### config.mk
export PLATFORM = ihp-sg13g2
export DESIGN_NAME = tdm_mux8_serializer
export DESIGN_NICKNAME = d
export VERILOG_FILES = /design/src/rtl/tdm_mux8_serializer.sv
export SDC_FILE = /design/constraint.sdc
export NUM_CORES = 1
export LEC_CHECK = 0
export BUFFER_PORTS_ARGS = -buffer_cell sg13g2_buf_2
export CAP_MARGIN = 20
export CORE_AREA = 35 35 98 101
export DETAILED_ROUTE_END_ITERATION = 7
export DIE_AREA = 0 0 133 136
export HOLD_SLACK_MARGIN = 0.05
export PLACE_DENSITY_LB_ADDON = 0.25
export SLEW_MARGIN = 20
export SYNTH_ARGS = -nofsm -noshare
export SYNTH_HDL_FRONTEND = slang
export SYNTH_SLANG_ARGS = --single-unit
### constraint.sdc
create_clock -name clk -period 1 [get_ports clk]
set_input_delay 0.05 -clock clk [delete_from_list [all_inputs] [get_ports clk]]
set_output_delay 0.05 -clock clk [all_outputs]
set_load 0.01 [all_outputs]
### src/rtl/tdm_mux8_serializer.sv
// 8-channel TDM serializer: captures eight channel words on load and emits one per enabled
// cycle, driving active-low demux selects coherent with the registered output word.
module tdm_mux8_serializer #(
    parameter int unsigned WIDTH = 1
) (
    input  logic             clk,
    input  logic             rst,
    input  logic             load,
    input  logic             en,
    input  logic [WIDTH-1:0] d0,
    input  logic [WIDTH-1:0] d1,
    input  logic [WIDTH-1:0] d2,
    input  logic [WIDTH-1:0] d3,
    input  logic [WIDTH-1:0] d4,
    input  logic [WIDTH-1:0] d5,
    input  logic [WIDTH-1:0] d6,
    input  logic [WIDTH-1:0] d7,
    output logic [WIDTH-1:0] q,
    output logic             s0,
    output logic             s1,
    output logic             s2,
    output logic [2:0]       slot,
    output logic             valid,
    output logic             busy,
    output logic             done
);

    typedef enum logic [0:0] {
        StIdle,
        StShift
    } state_e;

    state_e           state_q, state_d;
    logic [WIDTH-1:0] d_arr [8];
    logic [WIDTH-1:0] cap_q [8];
    logic [WIDTH-1:0] cap_d [8];
    logic [WIDTH-1:0] q_q, q_d;
    logic [2:0]       slot_q, slot_d;
    logic [2:0]       slot_inc;
    logic [2:0]       sel_q, sel_d;
    logic             valid_q, valid_d;
    logic             busy_q, busy_d;
    logic             done_q, done_d;
    logic             capture;

    assign d_arr[0] = d0;
    assign d_arr[1] = d1;
    assign d_arr[2] = d2;
    assign d_arr[3] = d3;
    assign d_arr[4] = d4;
    assign d_arr[5] = d5;
    assign d_arr[6] = d6;
    assign d_arr[7] = d7;

    assign slot_inc = slot_q + 3'd1;

    always_comb begin
        state_d = state_q;
        q_d     = q_q;
        slot_d  = slot_q;
        sel_d   = sel_q;
        valid_d = valid_q;
        busy_d  = busy_q;
        done_d  = 1'b0;
        capture = 1'b0;

        unique case (state_q)
            StIdle: begin
                if (load) begin
                    capture = 1'b1;
                end
            end
            StShift: begin
                if (en) begin
                    if (slot_q == 3'd7) begin
                        done_d = 1'b1;
                        // Reload on the last slot chains frames without a gap cycle.
                        if (load) begin
                            capture = 1'b1;
                        end else begin
                            state_d = StIdle;
                            valid_d = 1'b0;
                            busy_d  = 1'b0;
                        end
                    end else begin
                        slot_d = slot_inc;
                        q_d    = cap_q[slot_inc];
                        sel_d  = ~slot_inc;
                    end
                end
            end
            default: begin
                state_d = StIdle;
            end
        endcase

        // Slot 0 is presented straight from the inputs so the first word has one cycle latency.
        if (capture) begin
            state_d = StShift;
            slot_d  = 3'd0;
            q_d     = d_arr[0];
            sel_d   = 3'b111;
            valid_d = 1'b1;
            busy_d  = 1'b1;
        end

        for (int i = 0; i < 8; i++) begin
            cap_d[i] = capture ? d_arr[i] : cap_q[i];
        end
    end

    always_ff @(posedge clk) begin
        if (rst) begin
            state_q <= StIdle;
            q_q     <= '0;
            slot_q  <= 3'd0;
            sel_q   <= 3'b000;
            valid_q <= 1'b0;
            busy_q  <= 1'b0;
            done_q  <= 1'b0;
            for (int i = 0; i < 8; i++) begin
                cap_q[i] <= '0;
            end
        end else begin
            state_q <= state_d;
            q_q     <= q_d;
            slot_q  <= slot_d;
            sel_q   <= sel_d;
            valid_q <= valid_d;
            busy_q  <= busy_d;
            done_q  <= done_d;
            for (int i = 0; i < 8; i++) begin
                cap_q[i] <= cap_d[i];
            end
        end
    end

    assign q            = q_q;
    assign {s0, s1, s2} = sel_q;
    assign slot         = slot_q;
    assign valid        = valid_q;
    assign busy         = busy_q;
    assign done         = done_q;

endmodule

==> impl_metrics.py, run 1 <==
metrics = {
    "pwr": {
        "vdd_ir_drop_max_mv": 3.931,
        "leakage_nw": 112.4,
        "powerDensity_nw_per_um2": 628.0,
    },
    "yosys": {
        "ys_seq_area_frac": 0.4893,
        "synthTopCellsByArea": "dfrbpq_1 (49%), nand2_2 (8.3%), a21oi_2 (6.8%)",
        "synth.most_common_cell": "dfrbpq_1",
        "synthTopCellsByCount": "dfrbpq_1 (17), nand2_2 (13), a21oi_1 (9)",
        "ys_seq_elements": 17,
        "netlist_area_um2": 1702,
        "synth.top_cell.area_share": 0.4893,
        "synth_top_area_cell": "dfrbpq_1",
        "synthCells": 94,
        "ys.warnings.count": 1,
        "syn_area_per_cell_um2": 18.11,
        "ys.flop_type": "dfrbpq_1",
        "yosysUniqueCellTypes": 25,
    },
    "final_layout": {
        "num_antenna_cells": 0,
        "area_growth_pct": 30.28,
        "layout.nets": 163,
        "drive_gt1_frac": 0.3553,
        "nFillCells": 211,
        "stdcell_area_um2": 2217,
    },
    "worst_setup_path": {
        "crit_path_max_incr_delay_ps": 220,
        "worstPathCellList": "buf_2 -> mux2_2 -> a221oi_1 -> nor4_1 -> a21o_1",
        "cp-start-kind": "flop",
        "worstSetupEndpointType": "flop",
        "worst_ep_required_time_ps": 1070,
        "crit_slowest_cell": "dfrbpq_1",
        "path_class": "reg2reg",
        "critPathMaxFanout": 4,
        "cp.arrival_ps": 1020,
        "crit_family": "compound AO/OA/AOI/OAI gates",
        "path_buf_inv": 1,
    },
    "timing": {
        "timing.fmax_ghz": 1.058,
        "hold_viol": 0,
        "fin_crit_sh": 0.9454,
        "setup_violations": 0,
        "rsz0062_at_grt": "no",
        "whs_ps": 144.9,
        "slew_viol_final": 0,
        "setup_tns_ps": 0,
        "clock_skew_ps": 2.477,
        "max-slew-margin-rel": 0.9283,
        "tightest_slew_ps": 179.8,
        "finalCriticalPeriod_ps": 945.4,
        "drv_fanout": 0,
    },
    "route": {
        "drt_iter0_drc": 7,
        "route.detailed.drc": 0,
        "routed_wl_mm": 3.213,
        "viasPerCell": 5.033,
        "wire_per_inst_um": 21.14,
        "ant_nets": 0,
        "dr.pass1.iters": 3,
        "dr_total_vias": 765,
    },
    "global_route": {
        "metal2_usage": 0.06187,
        "grt_busiest_layer": "Metal2",
        "gr-usage-metal3": 0.04124,
        "metal4_usage": 0,
        "antenna_found_initial": 0,
        "grt_max_degree": 9,
        "grt_overflow": 0,
        "grt_usage": 0.02518,
        "grt_pass1_vias": 814,
        "grt_pass1_wl_mm": 4.924,
    },
    "placed_design": {
        "numPortBuffers": 21,
        "dp_hpwl_mm": 2.610,
        "gp_congestion": 0.4878,
        "place_area_um2": 1992,
    },
    "clock_tree": {
        "cts-root-buf": "buf_2",
        "clk_path_buf_depth": 2,
        "path_clk_slew_ps": 60,
        "cts_tree": "built",
        "htreeDepth": 2,
        "clk_latency_ps": 180,
        "clock-sinks": 17,
        "cts_buffers": 5,
    },
    "floorplan": {
        "start_util": 0.4475,
        "fp.coreArea_um2": 3803,
        "taps": 0,
        "die-area_um2": 18090,
        "die_h_um": 136,
        "io_pins": 22,
        "die_w_um": 133,
        "std_cell_rows": 16,
    },
    "run_status": {
        "status": "finished, final reports clean",
    },
    "worst_hold_path": {
        "hold_class": "in2reg",
    },
    "job": {
        "drv_cap": 0,
    },
}
==> flip-flops by register name, indices dropped and copies added, names as in the netlist <==
signal,count
sel_q,3
cap_q,7
q,1
done,1
slot,3
busy,1
state_q,1
==> cells by family after synthesis <==
logic type,share of synthesized area
multiplexers,0.04478
buffers and inverters,0.08209
other,0.004264
XOR/XNOR,0.008529
AND/OR/NAND/NOR,0.1994
AO/OA/AOI/OAI,0.1716
flip-flops,0.4893
==> routing by layer <==
metal / vias to the layer above / wire length (µm)
Metal1: 432 / -
Metal5: - / 0
Metal3: 6 / 1449
Metal4: 0 / 44
Metal2: 327 / 1718
==> worst min-delay path, stage by stage <==
cell,delay (ps)
buf_2,70
nand2_1,110
nor3_1,60
==> cells in the final DEF, fill, tap and decap left out, drive strengths merged <==
| master | count |
|---|---|
| buf | 38 |
| nand2 | 18 |
| dfrbpq | 17 |
| tiehi | 17 |
| a21oi | 17 |
| dlygate4sd3 | 9 |
| inv | 6 |
| nor2 | 5 |
| a21o | 4 |
| nor3 | 4 |
| nor4 | 3 |
| and2 | 2 |
| o21ai | 2 |
| mux2 | 2 |
| nand2b | 1 |
| nand3 | 1 |
| mux4 | 1 |
| nor2b | 1 |
| a221oi | 1 |
| nand4 | 1 |
| a22oi | 1 |
| xor2 | 1 |
==> power by group <==
part           internal, W  switching [W]  total [W]
clock             0.000108       0.000152   0.000261
sequential        0.000956      0.0000151   0.000971
combinational    0.0000840      0.0000767   0.000161
total              0.00115       0.000244    0.00139
==> per-stage QoR <==
stage	worst slack [ps]	power, W	util	std cells
after floorplan	53.65	0.001079	-	110
after global placement	73.11	0.001125	0.5239	134
after CTS	30.79	0.001407	0.5787	151
after detailed placement	47.97	0.001127	0.5239	134
final	54.62	0.001392	0.5830	152
after global routing	8.426	0.001447	0.5830	152
==> cell type report <==
cell class                 count  area [µm²]  share of cell area
tie                           17       123.4             0.05565
inverter                       3       16.33            0.007365
multi-input combinational     65       722.1              0.3257
timing repair buffer          42       460.9              0.2079
sequential                    17       832.8              0.3756
clock buffer                   5       45.36             0.02046
clock inverter                 3       16.33            0.007365
==> worst paths after layout <==
kind	slack, ps	depth (start not counted)	end	startpoint
worst min-delay path	140	3	done	en
worst min register to register	300	2	sel_q[0]	sel_q[0]
worst max register to register	50	5	q	slot[2]
worst max-delay path	50	5	q	slot[2]
==> repair_timing <==
action                                  in CTS  in global routing
hold buffers                                 9                  0
resized for setup                            0                  1
endpoints found under the setup margin       0                 11
setup buffers                                0                  1
endpoints found under the hold margin        8                  0
(Power assumes the default switching activity.)
==> run 2: changes to the inputs <==
==> constraint.sdc (replaced) <==
create_clock -name clk -period 0.8 [get_ports clk]
set_input_delay 0.04 -clock clk [delete_from_list [all_inputs] [get_ports clk]]
set_output_delay 0.04 -clock clk [all_outputs]
set_load 0.01 [all_outputs]
==> run 2 against run 1 <==
- the run now ends with setup timing unresolved
- sequential power up 25%
- register-to-register slack lost 160 ps
- clock-buffer cell count is the same
- hold slack about the same
- flip-flop and latch count did not move
- largest power group unchanged
- cell area is 12% higher
- core utilization is 6.8 points higher
- first-iteration DRC count rose to 5.3 times the previous value
- fmax up 4.7%
- via count is 8.4% higher
==> impl_metrics.py, run 2 (synthesis gave the netlist of run 1 again) <==
metrics = {
    "run_status": {
        "status": "finished with violations",
        "violations": "setup timing",
    },
    "global_route": {
        "antenna_found_initial": 0,
        "grt_max_degree": 9,
        "grt_pass1_vias": 856,
        "grt_usage": 0.02679,
        "grt_pass1_wl_mm": 5.277,
        "grt_overflow": 0,
    },
    "worst_setup_path": {
        "cp.arrival_ps": 970,
        "r2r-start": "slot[1]",
        "r2r_slack_ps": -100,
        "worstSetupEndpointType": "flop",
        "critPathMaxFanout": 4,
        "r2r_end": "slot[1]",
        "cp-start-kind": "flop",
        "worst_r2r_path_depth": 6,
        "path_class": "reg2reg",
        "worst_ep_required_time_ps": 870,
    },
    "placed_design": {
        "dp_hpwl_mm": 2.840,
        "gp_congestion": 0.4757,
        "numPortBuffers": 21,
        "place_ws_ps": -88.08,
        "place_area_um2": 2119,
    },
    "timing": {
        "rsz0062_at_grt": "yes",
        "max-slew-margin-rel": 0.9073,
        "clock_skew_ps": 1.244,
        "setup_violations": 15,
        "tightest_slew_ps": 232.4,
        "drv_fanout": 0,
        "whs_ps": 144.7,
        "fin_crit_sh": 1.129,
        "hold_viol": 0,
        "timing.fmax_ghz": 1.107,
        "worst_slack_ps": -103.2,
        "slew_viol_final": 0,
        "finalCriticalPeriod_ps": 903.2,
    },
    "route": {
        "dr_wl_metal4_um": 105,
        "dr_wl_metal3_mm": 1.521,
        "wl_metal2_mm": 2.068,
        "dr_total_vias": 829,
        "wire_per_inst_um": 21.86,
        "routed_wl_mm": 3.695,
        "drt_iter0_drc": 37,
        "ant_nets": 0,
        "viasPerCell": 4.905,
        "dr.pass1.iters": 4,
        "route.detailed.drc": 0,
    },
    "final_layout": {
        "final_common_cell": "buf_2",
        "regMostFlops": "cap_q",
        "largest_reg_flops": 7,
        "area_growth_pct": 45.52,
        "drive_gt1_frac": 0.4260,
        "num_antenna_cells": 0,
        "layout.nets": 180,
        "stdcell_area_um2": 2477,
        "layout_common_cells": "buf_2 (30), tiehi (17), buf_1 (17), nand2_2 (14), dfrbpq_1 (14)",
    },
    "clock_tree": {
        "cts_tree": "built",
        "cts-root-buf": "buf_2",
        "clk_latency_ps": 190,
        "path_clk_slew_ps": 60,
        "clock-sinks": 17,
        "cts_buffers": 5,
        "htreeDepth": 2,
        "clk_path_buf_depth": 2,
    },
    "floorplan": {
        "fp.coreArea_um2": 3803,
        "std_cell_rows": 16,
        "die-area_um2": 18090,
        "die_w_um": 133,
        "io_pins": 22,
        "die_h_um": 136,
        "taps": 0,
        "start_util": 0.4475,
    },
    "pwr": {
        "vdd_ir_drop_max_mv": 6.181,
        "leakage_nw": 98.61,
        "power_w": 0.001799,
        "powerDensity_nw_per_um2": 726.2,
    },
    "worst_hold_path": {
        "min_to": "q",
        "min_path_cells": 3,
        "min_from": "d0",
        "hold_class": "in2reg",
    },
    "job": {
        "drv_cap": 0,
    },
}
==> run 2: cell types whose count changed in the layout (fill, tap and decap cells not counted), sizes merged <==
cell and delta:
buf +17
==> run 2: cell type report <==
| cell class | instances | area, µm² |
|---|---|---|
| Tie cell | 17 | 123.4 |
| Clock inverter | 3 | 16.33 |
| Fill cell | 207 | 1326 |
| Inverter | 3 | 16.33 |
| Timing Repair Buffer | 59 | 658.6 |
| Sequential cell | 17 | 838.3 |
| Multi-Input combinational cell | 65 | 778.4 |
| Clock buffer | 5 | 45.36 |
==> run 2: what timing repair did <==
| item | in CTS | in global routing |
|---|---|---|
| hold buffers | 9 | 0 |
| setup endpoints to repair | 15 | 16 |
| pin swaps | 1 | 18 |
| resized for setup | 2 | 16 |
| endpoints found under the hold margin | 11 | 0 |
| setup buffers | 1 | 4 |
==> run 2: worst max-delay path by stage <==
| stage | start | to |
|---|---|---|
| 6_report | slot[1] | slot[1] |
| 5_1_grt | slot[1] | cap_q[5] |
| 3_5_place_dp | slot[2] | cap_q[2] |
| 3_3_place_gp | slot[0] | cap_q[2] |
| 2_1_floorplan | slot[2] | cap_q[4] |
| 4_1_cts | slot[0] | cap_q[2] |
==> run 2: critical path, stage by stage (launching register included) <==
cell and delay (ps):
dfrbpq_2 210, nand4_1 120, buf_2 110, a21oi_2 120, buf_8 110, buf_1 70, nor4_1 40
==> run 2: where the power goes <==
| group | switching (W) | internal (W) | total, W |
|---|---|---|---|
| Combinational | 0.000114 | 0.000134 | 0.000248 |
| Clock | 0.000200 | 0.000136 | 0.000336 |
| Sequential | 0.0000191 | 0.00120 | 0.00121 |
| Total | 0.000333 | 0.00147 | 0.00180 |
==> run 2: metal layers <==
layer / track usage / part of all wire / vias up
Metal1: - / - / 467
Metal2: 0.06643 / 0.56 / 350
Metal3: 0.04280 / 0.41 / 12
Metal4: 0.0007606 / 0.028 / 0
Metal5: 0 / 0 / -
==> run 2: through the flow <==
stage	util	std cells	TNS [ps]
after CTS	0.6169	165	-829.1
after global routing	0.6512	169	-1860
after global placement	0.5573	147	-513.8
final	0.6512	169	-1182
after detailed placement	0.5573	147	-874.7
after floorplan	-	110	-947.9
